[src/rtl/cfar_threshold_gen_pkg.sv]
// Shared window geometry and width helpers for the CA-CFAR threshold generator.
// Parameterised localparams are derived in each module through these functions.
package cfar_threshold_gen_pkg;

  localparam int ALPHA_W = 4;

  function automatic int log2c(input int v);
    int r;
    r = 0;
    while ((1 << r) < v) r++;
    return r;
  endfunction

  function automatic int win_len(input int nref, input int nguard);
    return 2 * nref + 2 * nguard + 1;
  endfunction

  function automatic int cut_idx(input int nref, input int nguard);
    return nref + nguard;
  endfunction

  function automatic int sum_wl(input int il, input int nref);
    return il + log2c(nref);
  endfunction

  function automatic int sat_max(input int il);
    return (1 << il) - 1;
  endfunction

endpackage

[src/rtl/D_FF_enable.sv]
// Enabled D flip-flop with asynchronous active-low clear.
module D_FF_enable #(
  parameter int WL = 1
) (
  input  logic          iCLK,
  input  logic          iRSTn,
  input  logic          iEN,
  input  logic [WL-1:0] iD,
  output logic [WL-1:0] oQ
);

  logic [WL-1:0] q_q;
  logic [WL-1:0] q_d;

  always_comb begin
    q_d = q_q;
    if (iEN) q_d = iD;
  end

  always_ff @(posedge iCLK or negedge iRSTn) begin
    if (!iRSTn) q_q <= '0;
    else        q_q <= q_d;
  end

  assign oQ = q_q;

endmodule

[src/rtl/cfar_ref_window.sv]
// Sliding sample window with incrementally maintained lead/lag reference sums,
// a saturating fill counter, and the stage-1 valid flag.
module cfar_ref_window
  import cfar_threshold_gen_pkg::*;
#(
  parameter  int IL     = 10,
  parameter  int NREF   = 4,
  parameter  int NGUARD = 1,
  localparam int SUM_WL = sum_wl(IL, NREF)
) (
  input  logic              iCLK,
  input  logic              iRSTn,
  input  logic              iEN,
  input  logic [IL-1:0]     iDATA,
  output logic [IL-1:0]     oCUT,
  output logic [SUM_WL-1:0] oLEAD,
  output logic [SUM_WL-1:0] oLAG,
  output logic              oV1
);

  localparam int W       = win_len(NREF, NGUARD);
  localparam int CUT_IDX = cut_idx(NREF, NGUARD);
  localparam int LAG_IN  = NREF + 2 * NGUARD;
  localparam int FILL_W  = $clog2(W + 1);
  localparam logic [FILL_W-1:0] FILL_FULL = FILL_W'(W);

  logic [IL-1:0]     sr_q [W];
  logic [IL-1:0]     sr_d [W];
  logic [SUM_WL-1:0] lead_q, lead_d;
  logic [SUM_WL-1:0] lag_q, lag_d;
  logic [FILL_W-1:0] fill_q, fill_d;
  logic              v1_q, v1_d;

  // Sums use pre-shift taps: the sample entering each side minus the one leaving it.
  always_comb begin
    sr_d   = sr_q;
    lead_d = lead_q;
    lag_d  = lag_q;
    fill_d = fill_q;
    v1_d   = 1'b0;
    if (iEN) begin
      for (int i = W - 1; i > 0; i--) sr_d[i] = sr_q[i-1];
      sr_d[0] = iDATA;
      lead_d  = lead_q + SUM_WL'(iDATA) - SUM_WL'(sr_q[NREF-1]);
      lag_d   = lag_q + SUM_WL'(sr_q[LAG_IN]) - SUM_WL'(sr_q[W-1]);
      fill_d  = (fill_q == FILL_FULL) ? fill_q : fill_q + 1'b1;
      v1_d    = (fill_d == FILL_FULL);
    end
  end

  always_ff @(posedge iCLK or negedge iRSTn) begin
    if (!iRSTn) begin
      for (int i = 0; i < W; i++) sr_q[i] <= '0;
      lead_q <= '0;
      lag_q  <= '0;
      fill_q <= '0;
      v1_q   <= 1'b0;
    end else begin
      sr_q   <= sr_d;
      lead_q <= lead_d;
      lag_q  <= lag_d;
      fill_q <= fill_d;
      v1_q   <= v1_d;
    end
  end

  assign oCUT  = sr_q[CUT_IDX];
  assign oLEAD = lead_q;
  assign oLAG  = lag_q;
  assign oV1   = v1_q;

endmodule

[src/rtl/cfar_threshold_gen.sv]
// Cell-averaging CFAR threshold generator: window/sums in stage 1, scaled and
// saturated threshold registered with the aligned CUT in stage 2.
module cfar_threshold_gen
  import cfar_threshold_gen_pkg::*;
#(
  parameter int IL        = 10,
  parameter int NREF      = 4,
  parameter int NGUARD    = 1,
  parameter int ALPHA_NUM = 3,
  parameter int ALPHA_SH  = 1
) (
  input  logic          iCLK,
  input  logic          iRSTn,
  input  logic          iEN,
  input  logic [IL-1:0] iDATA,
  output logic [IL-1:0] oDATA,
  output logic [IL-1:0] oTH,
  output logic          oEN
);

  localparam int SUM_WL = sum_wl(IL, NREF);
  localparam int AVG_SH = log2c(2 * NREF);
  localparam int MUL_W  = IL + ALPHA_W;
  localparam logic [ALPHA_W-1:0] ALPHA_U = ALPHA_W'(ALPHA_NUM);
  localparam logic [MUL_W-1:0]   SAT_LIM = MUL_W'(sat_max(IL));

  function automatic logic [IL-1:0] sat_il(input logic [MUL_W-1:0] v);
    return (v > SAT_LIM) ? {IL{1'b1}} : v[IL-1:0];
  endfunction

  logic [IL-1:0]     cut_p1;
  logic [SUM_WL-1:0] lead_p1, lag_p1;
  logic              vld_p1;
  logic [SUM_WL:0]   sum_p1;
  logic [IL-1:0]     avg_p1;
  logic [MUL_W-1:0]  prod_p1;
  logic [IL-1:0]     th_p1;

  cfar_ref_window #(
    .IL     (IL),
    .NREF   (NREF),
    .NGUARD (NGUARD)
  ) u_window (
    .iCLK  (iCLK),
    .iRSTn (iRSTn),
    .iEN   (iEN),
    .iDATA (iDATA),
    .oCUT  (cut_p1),
    .oLEAD (lead_p1),
    .oLAG  (lag_p1),
    .oV1   (vld_p1)
  );

  // Stage 1 -> 2: average over 2*NREF cells, scale by ALPHA_NUM/2^ALPHA_SH, clamp.
  always_comb begin
    sum_p1  = {1'b0, lead_p1} + {1'b0, lag_p1};
    avg_p1  = IL'(sum_p1 >> AVG_SH);
    prod_p1 = MUL_W'(avg_p1) * MUL_W'(ALPHA_U);
    th_p1   = sat_il(prod_p1 >> ALPHA_SH);
  end

  D_FF_enable #(.WL(IL)) u_data_p2 (
    .iCLK  (iCLK),
    .iRSTn (iRSTn),
    .iEN   (vld_p1),
    .iD    (cut_p1),
    .oQ    (oDATA)
  );

  D_FF_enable #(.WL(IL)) u_th_p2 (
    .iCLK  (iCLK),
    .iRSTn (iRSTn),
    .iEN   (vld_p1),
    .iD    (th_p1),
    .oQ    (oTH)
  );

  D_FF_enable #(.WL(1)) u_en_p2 (
    .iCLK  (iCLK),
    .iRSTn (iRSTn),
    .iEN   (1'b1),
    .iD    (vld_p1),
    .oQ    (oEN)
  );

endmodule

[config.mk]
export PLATFORM = asap7
export DESIGN_NAME = cfar_threshold_gen
export DESIGN_NICKNAME = d
export VERILOG_FILES = /design/src/rtl/cfar_threshold_gen_pkg.sv /design/src/rtl/D_FF_enable.sv /design/src/rtl/cfar_ref_window.sv /design/src/rtl/cfar_threshold_gen.sv
export SDC_FILE = /design/constraint.sdc
export NUM_CORES = 1
export LEC_CHECK = 0
export BUFFER_PORTS_ARGS = -buffer_cell BUFx2_ASAP7_75t_R
export CAP_MARGIN = 20
export CORE_ASPECT_RATIO = 0.6
export CORE_MARGIN = 1.2
export CORE_UTILIZATION = 40
export CORNER = BC
export CTS_CLUSTER_SIZE = 30
export DETAILED_ROUTE_END_ITERATION = 10
export GPL_TIMING_DRIVEN = 0
export SETUP_SLACK_MARGIN = 15.0
export SLEW_MARGIN = 20
export SYNTH_ARGS = -nofsm -noshare
export SYNTH_HDL_FRONTEND = slang
export SYNTH_SLANG_ARGS = --single-unit
export TNS_END_PERCENT = 5
[constraint.sdc]
# times in ps, capacitances in fF
create_clock -name iCLK -period 780 [get_ports iCLK]
set_input_delay 78 -clock iCLK [delete_from_list [all_inputs] [get_ports iCLK]]
set_output_delay 78 -clock iCLK [all_outputs]
set_load 5 [all_outputs]
## Yosys cells after proc, flatten, opt, wreduce, memory -nomap -nowiden

Index checks and enable logic that the tools add are counted.

| storage, ports and cells | value |
|---|---|
| flip-flop bits (word level) | 160 |
| bits of input ports | 13 |
| output and inout port bits | 21 |
| word-level logic and storage cells | 31 |

| operators by class | value |
|---|---|
| add/sub/neg operators | 6 |
| $mul | 1 |
| magnitude comparators | 1 |
| equality and inequality tests | 2 |
| mux-type cells | 3 |

Operators with widths:

| kind | number |
|---|---|
| $add 12x10->12 | 2 |
| $sub 12x10->12 | 2 |
| $add 12x12->13 | 1 |
| $mul 10x2->12 const B | 1 |
| $gt 11x10->1 const B | 1 |
| $mux 10 | 1 |
| $eq 4x4->1 const B | 2 |
| $add 4x1->4 const B | 1 |
| $mux 4 | 1 |
| $mux 1 | 1 |

## Depth between registers and ports, before layout

Gate-level depths: netlist (run 1).

| depth | value |
|---|---|
| depth after elaboration | 4 |
| depth in mapped cells | 18 |
| gate-level depth less buffers | 18 |

## Cells and area by module

A second synthesis (run 1) with hierarchy kept.

| unflattened totals | value |
|---|---|
| cells, all modules | 983 |
| area total of the unflattened synthesis | 143.117 um2 |

Modules (own cells, without submodules):

| module | times used | cells each | area each (um2) | seq. area each (um2) |
|---|---|---|---|---|
| cfar_ref_window | 1 | 719 | 108.125 | 52.692 |
| cfar_threshold_gen | 1 | 173 | 21.535 | 0.000 |
| D_FF_enable at u_data_p2 ... | 2 | 43 | 6.401 | 3.791 |
| D_FF_enable at u_en_p2 | 1 | 5 | 0.656 | 0.379 |

## Worst setup path before layout (run 1)

Ideal clock, no wire load.

| timing path | value |
|---|---|
| kind | in2reg |
| start | in iDATA[2] |
| end | reg u_window.lead_q[10] (netlist: u_window.oLEAD[10]) |
| arrival | 397.1 ps |
| data required time | 765.3 ps |
| setup slack | 368.2 ps |
| stages | 15 |
| buffers on the path | 0 |
| cells stage by stage | INVx1 > FAx1 > MAJx2 > MAJx2 > FAx1 > INVx1 > FAx1 > INVx1 > MAJx2 > MAJx2 > MAJx2 > MAJx2 > XNOR2x2 > AND2x2 > XNOR2x2 |

| between the ends | value |
|---|---|
| longest elaborated chain between the ends | 2 |

Ends and longest elaborated chain:

| item | line | text |
|---|---|---|
| start: declaration | cfar_threshold_gen.sv:15 | `input logic [IL-1:0] iDATA,` |
| $add 12x10->12 | cfar_ref_window.sv:44 | `lead_d = lead_q + SUM_WL'(iDATA) - SUM_WL'(sr_q[NREF-1]);` |
| $sub 12x10->12 | cfar_ref_window.sv:44 |  |
| end signal: assignment | cfar_ref_window.sv:60 | `lead_q <= lead_d;` |
| end: declaration | cfar_ref_window.sv:29 | `logic [SUM_WL-1:0] lead_q, lead_d;` |

No other way between the ends.
A chain may end at the register's enable or synchronous reset.

## Final worst setup path (run 1)

| timing path | value |
|---|---|
| start | reg u_window.lead_q[1] (netlist: u_window.oLEAD[1]) |
| end | reg u_window.lead_q[10] (netlist: u_window.oLEAD[10]) |

| between the ends | value |
|---|---|
| longest elaborated chain between the ends | 2 |

Ends and longest elaborated chain:

| item | line |
|---|---|
| $add 12x10->12 | cfar_ref_window.sv:44 |
| $sub 12x10->12 | cfar_ref_window.sv:44 |

No other way between the ends.

==> results.py, run 1 <==
metrics = {
    "status": {
        "status": "finished clean",
    },
    "sta": {
        "setup_violations": 0,
        "fin_crit_ps": 427.8,
        "fmax_mhz": 2337,
        "rsz0062_at_grt": "no",
        "tns_ps": 0,
        "slew_headroom_pct": 73.46,
        "hold_violations": 0,
        "worst_pin_slew_ps": 84.92,
        "skew_ps": 6.238,
        "worst_slack_ps": 352.2,
        "drv_slew": 0,
        "finalCritPeriodShare_pct": 54.85,
    },
    "cells_and_area": {
        "fillers": 1597,
        "fin_cells": 1124,
        "antennaDiodeCount": 0,
        "finalNetCount": 1052,
        "drive_above_1_share_pct": 37.30,
        "areaGrowthSynthToFinish_pct": 16.06,
    },
    "placement": {
        "dp_cells": 1093,
        "portBuffers": 33,
        "place_ws_ps": 337.5,
        "dpl.hpwl_um": 1848,
        "place_congestion": 0.5525,
    },
    "synth": {
        "synth_area_um2": 126.5,
        "synth_cell_types": 38,
        "synthArstFlopShare_pct": 100.0,
        "synth_compound_gate_area_share_pct": 17.11,
        "synth_xor_area_share_pct": 7.770,
        "synth-simple-area-share_pct": 14.07,
        "ys.flop_type": "DFFASRHQNx1",
        "yosys.area_share.adder_pct": 7.482,
        "seq_area_frac_synth_pct": 47.96,
        "avgSynthCellArea_um2": 0.1585,
        "synth_area_leaders": "DFFASRHQNx1 (48%), OA21x2 (6.4%), AOI21x1 (5.8%), XNOR2x2 (5.2%), AND2x2 (5.1%)",
        "netlist.top_cell.by_area": "DFFASRHQNx1",
        "ys_ff_latch": 160,
        "ys.warnings.count": 1,
        "synthCells": 798,
        "synth_top_cell_area_share_pct": 47.96,
        "synth_comb_area_leader": "compound AO/OA/AOI/OAI gates",
    },
    "worst_setup_path": {
        "setup.worst_path.end": "u_window.oLEAD[10]$_DFFE_PN0P_",
        "critical_path_arrival_ps": 471,
        "crit_start": "u_window.oLEAD[1]$_DFFE_PN0P_",
        "worstSetupEndpointType": "flop",
        "crit_required_ps": 824,
        "rrSetupSlack_ps": 352,
        "reg2reg_depth": 18,
        "crit_fanout": 5,
        "r2r_start": "u_window.oLEAD[1]$_DFFE_PN0P_",
        "r2r_end": "u_window.oLEAD[10]$_DFFE_PN0P_",
        "critPathKind": "flop to flop",
        "worstSetupStartpointType": "flop",
    },
    "global_routing": {
        "grt_overflow": 0,
        "grtUsageTotal_pct": 7.481,
        "grt_pass1_wl_um": 3777,
        "grt_max_degree": 61,
        "first_global_vias": 6845,
    },
    "clocking": {
        "cts_max_level": 4,
        "clock_sinks": 160,
        "ctsLongestPathBuffers": 2,
        "cts_resized": 0,
        "cts_tree": "done",
        "clk_pin_slew_worst_paths_ps": 12,
        "clk_latency_ps": 61,
        "root_buffer": "BUFx8",
        "hold_buffers": 0,
        "postCtsSetupRepairBufs": 0,
        "cts_made_buffers": 17,
    },
    "floorplan": {
        "start_util_pct": 40.92,
        "io_pins": 34,
        "die_y_um": 16.17,
        "rows": 50,
        "die_w_um": 25.36,
        "core_area_um2": 309.1,
        "die_area_um2": 410.1,
    },
    "route": {
        "ant_nets": 0,
        "wire_per_inst_um": 2.153,
        "drtIter0Drc": 156,
        "drc": 0,
        "viasPerCell": 6.814,
        "totalWireLength_um": 2420,
        "dr.pass1.iters": 4,
        "vias": 7659,
    },
    "pwr": {
        "ir_drop_mv": 4.329,
        "p_per_area_mw_per_mm2": 15170,
        "p_leak_nw": 81.58,
    },
    "min_path": {
        "hold_class": "input pin to flop",
    },
    "flow_run": {
        "maxCapViolCount": 0,
    },
}
sequential cells by signal, summed over array words and instances, names as in the netlist:
| signal | flops |
|---|---|
| u_window.sr_q | 100 |
| u_window.oLAG | 12 |
| u_window.oLEAD | 12 |
| u_data_p2.oQ | 10 |
| u_th_p2.oQ | 10 |
| u_window.oCUT | 10 |
| u_window.fill_q | 4 |
| u_en_p2.oQ | 1 |
| u_window.oV1 | 1 |
synthesized netlist by cell type (all sizes together), types with 3 or more instances:
| library cell | number |
|---|---|
| NAND2 | 74 |
| DFFASRHQN | 160 |
| XOR2 | 17 |
| OA21 | 79 |
| AND2 | 74 |
| MAJ | 30 |
| OA211 | 4 |
| BUF | 43 |
| AO21 | 31 |
| FA | 27 |
| XNOR2 | 44 |
| OR3 | 7 |
| INV | 80 |
| OR2 | 15 |
| AOI21 | 63 |
| NOR2 | 19 |
| OAI21 | 3 |
| AND3 | 4 |
| AOI22 | 3 |
critical path, cell delays in order (launching register included):
cell and delay [ps]:
DFFASRHQNx1 54, INVx1 21, FAx1 32, INVx1 14, FAx1 19, INVx1 16
MAJx2 25, MAJx2 21, FAx1 15, INVx1 16, FAx1 24, INVx1 12
MAJx2 22, MAJx2 22, MAJx2 21, MAJx2 20, XNOR2x2 20, AND2x2 15
XNOR2x2 20
power by group:
group | leakage [nW] | switching [mW] | internal, mW
clock | 6.84 | 0.142 | 0.234
sequential | 19.8 | 0.0853 | 0.408
combinational | 54.9 | 0.594 | 0.762
total | 81.6 | 0.821 | 1.40
area by class of cell:
cell class,count,area [um2],area share (%)
tap,100,2.916,1.987
timing repair buffer,36,3.397,2.314
clock buffer,21,6.182,4.212
clock inverter,10,0.8602,0.5861
inverter,80,3.528,2.404
multi-input combinational,514,58.71,40.00
tie,160,6.998,4.768
buffer,43,3.528,2.404
sequential,160,60.65,41.32
per-layer routing:
| layer | share of wire [%] | global-route usage (%) | vias up | wire, um |
|---|---|---|---|---|
| M7 | 0 | 0 | - | 0 |
| M5 | 1.4 | 1.589 | 0 | 34 |
| M6 | 0 | 0 | 0 | 0 |
| M4 | 8.1 | 2.395 | 26 | 197 |
| M3 | 40 | 12.07 | 326 | 977 |
| M2 | 50 | 21.11 | 4548 | 1210 |
| M1 | - | - | 2759 | - |
cells by family after synthesis:
family,after synthesis
and+or+nand+nor,200
AOI/OAI and AO/OA,196
DFF,160
buffers and inverters,123
xor gates and xnor gates,61
adders and majority gates,57
other,1
per-stage QoR:
step	cell area [um2]	power, mW	util [%]	hold slack, ps
after floorplan	133.4	1.737	-	37.28
after global placement	138.7	1.852	44.89	38.50
after detailed placement	139.7	1.860	45.21	38.81
after CTS	146.8	2.236	47.49	23.58
after global routing	146.8	2.309	47.49	25.98
final	146.8	2.226	47.49	28.90
worst min path at each step:
stage	startpoint	cells after the start	slack [ps]	end
floorplan	u_th_p2.oQ[8]$_DFFE_PN0P_	1	37	u_th_p2.oQ[8]$_DFFE_PN0P_
global placement	u_window.sr_q[39]$_DFFE_PN0P_	1	38	u_window.sr_q[39]$_DFFE_PN0P_
detailed placement	u_window.sr_q[39]$_DFFE_PN0P_	1	39	u_window.sr_q[39]$_DFFE_PN0P_
CTS	iDATA[3]	2	24	u_window.sr_q[103]$_DFFE_PN0P_
global route	iDATA[2]	2	26	u_window.sr_q[102]$_DFFE_PN0P_
finish	iDATA[3]	2	29	u_window.sr_q[103]$_DFFE_PN0P_
cell usage in the layout, fill, tap and decap left out, types with 19 or more instances in the layout:
master       netlist  routed
XNOR2x2           41      41
DFFASRHQNx1      160     160
NAND2x1           74      74
NOR2x1            19      19
FAx1              27      27
OA21x2            79      79
BUFx2             36      68
AND2x2            74      74
BUFx16f            0      19
TIEHIx1            1     160
AO21x1            28      28
MAJx2             29      29
AOI21x1           63      63
INVx1             78      78
No activity file was read; power rests on OpenSTA's default activity.
==> inputs of run 2 (changes only) <==
Clock period 780 ps to 358 ps, I/O delays scaled along.
==> run 2 against run 1 <==
Effect of this change: the run now ends with setup timing unresolved; critical path type unchanged; largest power group unchanged; register-to-register slack worse by 390 ps; sequential power is 120% higher; total power is 120% higher; clock power is 120% higher; worst setup slack worse by 390 ps; maximum frequency is 7.2% higher; cell area is 1.6% higher.
==> results.py, run 2 (synthesis gave the netlist of run 1 again) <==
metrics = {
    "worst_setup_path": {
        "path_delay_family": "adder cells",
        "critical_path_arrival_ps": 444,
        "cp_common_cell": "MAJx2",
        "critPathKind": "flop to flop",
        "cp_cell_sequence": "FAx1 > FAx1 > MAJx2 > MAJx2 > FAx1 > INVx1 > FAx1 > INVx1 > MAJx2 > MAJx2 > MAJx2 > MAJx2 > XNOR2x2 > AND2x2 > XNOR2x2",
        "reg2reg_depth": 15,
        "critPathBufInv": 2,
        "crit_required_ps": 403,
        "max_stage_delay_ps": 51,
        "r2r_start": "u_window.sr_q[1]$_DFFE_PN0P_",
        "r2r_end": "u_window.oLAG[10]$_DFFE_PN0P_",
        "worstSetupStartpointType": "flop",
        "crit_fanout": 2,
        "worstSetupEndpointType": "flop",
        "critical_path.slowest_cell": "DFFASRHQNx1",
        "rrSetupSlack_ps": -41,
    },
    "cells_and_area": {
        "areaGrowthSynthToFinish_pct": 17.89,
        "antennaDiodeCount": 0,
        "top_register": "u_window.sr_q",
        "drive_above_1_share_pct": 39.68,
        "layout_common_cells": "DFFASRHQNx1 (160), TIEHIx1 (160), BUFx2 (90)",
        "finalNetCount": 1084,
        "largest_reg_flops": 100,
        "fin_util_pct": 48.24,
    },
    "pwr": {
        "ir_drop_mv": 10.68,
        "p_per_area_mw_per_mm2": 33060,
        "total_power_mw": 4.929,
        "p_leak_nw": 83.06,
    },
    "floorplan": {
        "io_pins": 34,
        "die_area_um2": 410.1,
        "rows": 50,
        "core_area_um2": 309.1,
        "start_util_pct": 40.92,
        "die_w_um": 25.36,
        "die_y_um": 16.17,
    },
    "route": {
        "routedLengthm2_um": 1156,
        "dr.pass1.iters": 4,
        "totalWireLength_um": 2450,
        "wl_m4_um": 217,
        "viasPerCell": 6.650,
        "drtIter0Drc": 113,
        "drc": 0,
        "wire_per_inst_um": 2.119,
        "route.m3.wl_um": 1040,
        "ant_nets": 0,
        "vias": 7687,
        "top_layer_used": "M5",
    },
    "global_routing": {
        "grt_overflow": 0,
        "grt_pass1_wl_um": 3837,
        "grt_max_degree": 63,
        "first_global_vias": 6889,
        "grtUsageTotal_pct": 7.572,
    },
    "sta": {
        "tns_ps": -133.0,
        "fin_crit_ps": 399.2,
        "skew_ps": 7.057,
        "holdWs_ps": 4.802,
        "drv_slew": 0,
        "fmax_mhz": 2505,
        "slew_headroom_pct": 52.78,
        "rsz0062_at_grt": "yes",
        "worst_pin_slew_ps": 151.1,
        "hold_violations": 0,
        "worst_slack_ps": -41.22,
        "finalCritPeriodShare_pct": 111.5,
        "setup_violations": 4,
    },
    "clocking": {
        "ctsLongestPathBuffers": 2,
        "cts_made_buffers": 17,
        "cts_max_level": 4,
        "clock_sinks": 160,
        "root_buffer": "BUFx8",
        "clk_pin_slew_worst_paths_ps": 10,
        "clk_latency_ps": 61,
        "cts_tree": "done",
    },
    "min_path": {
        "hold_class": "input pin to flop",
        "hold_path_end": "u_window.sr_q[101]$_DFFE_PN0P_",
        "holdPathStages": 3,
        "worstHoldStart": "iDATA[1]",
    },
    "placement": {
        "place_congestion": 0.5597,
        "place_ws_ps": -59.58,
        "portBuffers": 33,
        "dpl.hpwl_um": 1855,
    },
    "flow_run": {
        "maxCapViolCount": 0,
    },
    "status": {
        "status": "finished, violations left",
        "violations": "setup timing",
    },
}
## run 2: cell types whose count changed in the layout (fill, tap and decap cells not counted)
cell / previous run / this run
AO21x1: 28 / 27
AO21x2: 3 / 4
BUFx16f: 19 / 18
BUFx2: 68 / 90
BUFx3: 2 / 16
INVx1: 78 / 74
INVx2: 2 / 6
INVx3: 5 / 2
INVx4: 1 / 4
INVx5: 4 / 1
## run 2: layer usage
layer / track usage [%] / vias to the layer above
M7: 0 / -
M6: 0 / 0
M5: 1.718 / 0
M4: 2.151 / 33
M3: 12.67 / 331
M2: 20.96 / 4498
M1: - / 2825
## run 2: cell type report
class,count,area (um2)
inverters,80,3.587
well taps,100,2.916
multi-input cells,514,58.73
clock buffers,24,6.401
tie cells,160,6.998
repair buffers,68,5.686
clock inverters,7,0.5978
fillers,1582,160.0
flip-flops and latches,160,60.65
plain buffers,43,3.528
## run 2: tightest hold or removal path, stage by stage
cell and delay, ps:
BUFx2 14, BUFx2 14, AO21x1 13
## run 2: worst max-delay path by stage
stage,startpoint,endpoint,slack [ps],cells after the start
2_1_floorplan,u_window.oLAG[1]$_DFFE_PN0P_,u_window.oLAG[10]$_DFFE_PN0P_,-38,16
3_3_place_gp,u_window.oLAG[1]$_DFFE_PN0P_,u_window.oLAG[10]$_DFFE_PN0P_,-57,16
3_5_place_dp,u_window.oLAG[1]$_DFFE_PN0P_,u_window.oLAG[10]$_DFFE_PN0P_,-60,16
4_1_cts,u_window.sr_q[1]$_DFFE_PN0P_,u_window.oLAG[10]$_DFFE_PN0P_,-43,15
5_1_grt,u_window.sr_q[1]$_DFFE_PN0P_,u_window.oLAG[10]$_DFFE_PN0P_,-51,15
6_report,u_window.sr_q[1]$_DFFE_PN0P_,u_window.oLAG[10]$_DFFE_PN0P_,-41,15
## run 2: metrics by stage
stage / cells / area [um2]
finish: 1156 / 149.1
global route: 1156 / 149.1
CTS: 1153 / 148.8
detailed placement: 1092 / 139.4
global placement: 1090 / 138.8
floorplan: 957 / 133.4
## run 2: what timing repair did
item                                    4_1_cts  5_1_grt
hold buffers                                 19        0
gates resized for setup                       1        3
setup buffers                                11        3
pin swaps                                     9       14
endpoints found under the setup margin        8       10
hold endpoints to repair                     50        0
## run 2: report_power, final
part / internal (mW) / switching, mW
clock: 0.516 / 0.297
combinational: 1.72 / 1.33
sequential: 0.889 / 0.181
==> inputs of run 3 (changes only) <==
Settings changed: SYNTH_HIERARCHICAL set to 1, SYNTH_MINIMUM_KEEP_SIZE set to 0.
==> run 3 against run 2 <==
Effect of this change: the run now ends clean; final cell count grew 16%; non-clock buffer count grew 8; global-route usage grew 0.42 points; sequential power is essentially flat; clock power grew 2.7%; routed wire length grew 21%; total power grew 19%; clock-buffer cell count shrank 1; first-iteration DRC count grew 110%; area after synthesis grew 13%; sequential share of layout area shrank 4.2 points; die area grew 12%; critical path type unchanged.
==> results.py, run 3 <==
metrics = {
    "pwr": {
        "swShare_pct": 37.53,
        "p_clk_share_pct": 14.3,
        "seqPwrFrac_pct": 18.1,
        "power.switching_mw": 2.199,
        "ir_drop_mv": 13.82,
        "power.internal_mw": 3.661,
        "combPwrFrac_pct": 67.6,
        "p_leak_nw": 92.51,
        "p_per_area_mw_per_mm2": 35270,
    },
    "worst_setup_path": {
        "critical_path_arrival_ps": 387,
        "crit_fanout": 8,
        "path_delay_family": "compound AO/OA/AOI/OAI gates",
        "cp_cell_sequence": "INVx1 > BUFx4f > XOR2x2 > AND2x2 > AO221x1 > AO31x2 > XNOR2x2 > OR4x1 > OA211x2 > BUFx6f > OR2x4 > AO21x2",
        "critPathBufInv": 3,
        "critical_path.slowest_cell": "DFFASRHQNx1",
        "critPathKind": "flop to flop",
        "max_stage_delay_ps": 49,
        "worstSetupStartpointType": "flop",
        "crit_required_ps": 411,
        "worstSetupEndpointType": "flop",
    },
    "floorplan": {
        "die_area_um2": 457.3,
        "rows": 53,
        "start_util_pct": 41.07,
        "io_pins": 34,
        "die_w_um": 26.82,
        "die_y_um": 17.05,
        "core_area_um2": 348.5,
    },
    "placement": {
        "dp_cells": 1282,
        "dpl.hpwl_um": 2248,
        "portBuffers": 33,
        "place_congestion": 0.5718,
    },
    "clocking": {
        "ctsLongestPathBuffers": 2,
        "clk_latency_ps": 62,
        "cts_made_buffers": 17,
        "cts_tree": "done",
        "clock_sinks": 160,
        "root_buffer": "BUFx8",
        "cts_max_level": 4,
        "clk_pin_slew_worst_paths_ps": 11,
    },
    "global_routing": {
        "grt_pass1_wl_um": 4574,
        "grt_max_degree": 56,
        "grt_overflow": 0,
        "grtUsageTotal_pct": 7.988,
        "first_global_vias": 8434,
    },
    "sta": {
        "setup_violations": 0,
        "hold_violations": 0,
        "drv_slew": 0,
        "worst_pin_slew_ps": 97.66,
        "fin_crit_ps": 334.1,
        "fmax_mhz": 2993,
        "skew_ps": 6.505,
        "rsz0062_at_grt": "yes",
        "finalCritPeriodShare_pct": 93.32,
        "slew_headroom_pct": 69.48,
        "tns_ps": 0,
    },
    "synth": {
        "netlist.top_cell.by_area": "DFFASRHQNx1",
        "seq_area_frac_synth_pct": 42.38,
        "synth_top_cell_area_share_pct": 42.38,
        "ys.warnings.count": 36,
        "synth_area_um2": 143.1,
        "synthArstFlopShare_pct": 100.0,
        "yosysMostFrequentCell": "DFFASRHQNx1",
        "synth_area_leaders": "DFFASRHQNx1 (42%), OA21x2 (7.8%), NAND2x1 (6.7%), XNOR2x2 (3.8%), XOR2x2 (3.8%)",
        "avgSynthCellArea_um2": 0.1456,
        "synthCells": 983,
        "synthTopCellsByCount": "DFFASRHQNx1 (160), INVx1 (117), OA21x2 (110)",
        "ys.flop_type": "DFFASRHQNx1",
        "synth_cell_types": 47,
        "ys_ff_latch": 160,
    },
    "flow_run": {
        "maxCapViolCount": 0,
    },
    "route": {
        "vias": 9632,
        "dr.pass1.iters": 4,
        "drtIter0Drc": 241,
        "totalWireLength_um": 2954,
        "wire_per_inst_um": 2.196,
        "ant_nets": 0,
        "drc": 0,
        "viasPerCell": 7.161,
    },
    "cells_and_area": {
        "antennaDiodeCount": 0,
        "finalNetCount": 1259,
        "top_register": "u_window/sr_q",
        "fin_cells": 1345,
        "layout_common_cells": "TIEHIx1 (162), DFFASRHQNx1 (160), INVx1 (113)",
        "final_common_cell": "TIEHIx1",
        "drive_above_1_share_pct": 38.82,
        "largest_reg_flops": 100,
        "areaGrowthSynthToFinish_pct": 16.12,
    },
    "status": {
        "status": "finished clean",
    },
    "min_path": {
        "hold_class": "input pin to flop",
    },
}
[run 3: cell types whose count changed after synthesis, moves of 8 or more]
cell and change:
AO21x1 +24, AO221x1 +8, XOR2x2 +17, AOI21x1 -40
AO21x2 +18, INVx1 +39, NOR2x1 +25, OA21x2 +31
NAND2x1 +35, AND2x2 -18, AND3x1 +10
[run 3: worst paths after layout]
kind,endpoint,start,slack (ps),depth (start not counted)
worst max-delay path,u_th_p2/oQ[4]$_DFFE_PN0P_,u_window/oLAG[4]$_DFFE_PN0P_,24,12
worst min-delay path,u_window/sr_q[107]$_DFFE_PN0P_,iDATA[7],5,3
worst max register to register,u_th_p2/oQ[4]$_DFFE_PN0P_,u_window/oLAG[4]$_DFFE_PN0P_,24,12
worst min register to register,u_window/sr_q[94]$_DFFE_PN0P_,u_window/sr_q[94]$_DFFE_PN0P_,39,1
max in group asynchronous,u_data_p2/oQ[2]$_DFFE_PN0P_,iRSTn,259,5
min in group asynchronous,u_en_p2/oQ$_DFFE_PN0P_,iRSTn,5,3
[run 3: cell families (layout without fill, tap and decap cells)]
kind of cell / after synthesis / after routing / synth area share [%]
AOI/OAI and AO/OA: 260 / 260 / 20.23
other: 5 / 162 / 0.1528
buffers and inverters: 171 / 270 / 6.714
and+or+nand+nor: 273 / 273 / 17.57
DFF: 160 / 160 / 42.38
adders and majority gates: 43 / 43 / 4.961
xor gates and xnor gates: 71 / 71 / 7.987
[run 3: worst reg2reg max path: cells and delay by family (launching register included)]
family	cells	stage delay [ps]
AOI/OAI and AO/OA	4	89
xor gates and xnor gates	2	69
buffers and inverters	3	46
DFF	1	49
and+or+nand+nor	3	75
[run 3: power groups by stage]
stage	Sequential, mW	Combinational, mW	Clock [mW]
finish	1.06	3.96	0.835
global route	1.08	4.13	0.867
CTS	1.07	3.93	0.845
detailed placement	1.09	3.89	0
global placement	1.10	3.86	0
floorplan	1.06	3.56	0
[run 3: layer usage]
layer	wire [um]	share of wire, %	GRT usage, %
M7	0	0	0
M6	0	0	0
M5	49	1.7	1.552
M4	301	10	2.459
M3	1244	42	13.55
M2	1359	46	21.73
[run 3: through the flow]
stage	power, mW	hold slack, ps	instance area, um2	setup slack, ps	util [%]
floorplan	4.615	18.90	150.0	39.63	-
global route	6.069	2.347	166.2	12.98	47.68
finish	5.861	4.546	166.2	23.92	47.68
global placement	4.957	38.54	155.5	8.111	44.61
detailed placement	4.974	38.90	156.5	8.648	44.90
CTS	5.837	1.615	165.5	15.58	47.48
[run 3: cell type report]
type                       count  area [um2]
fill                        1730       182.3
multi-input combinational    647       72.64
sequential                   160       60.65
tie                          162       7.086
clock buffer                  23       6.371
timing repair buffer          67       5.847
inverter                     119       5.293
buffer                        52       4.374
tap                          106       3.091
clock inverter                 9      0.8311
[run 3: what timing repair did]
| item | CTS | global route |
|---|---|---|
| resized for setup | 2 | 2 |
| endpoints found under the hold margin | 36 | 0 |
| endpoints found under the setup margin | 8 | 9 |
| pin swaps | 1 | 5 |
| hold buffers | 18 | 0 |
| setup buffers | 5 | 8 |
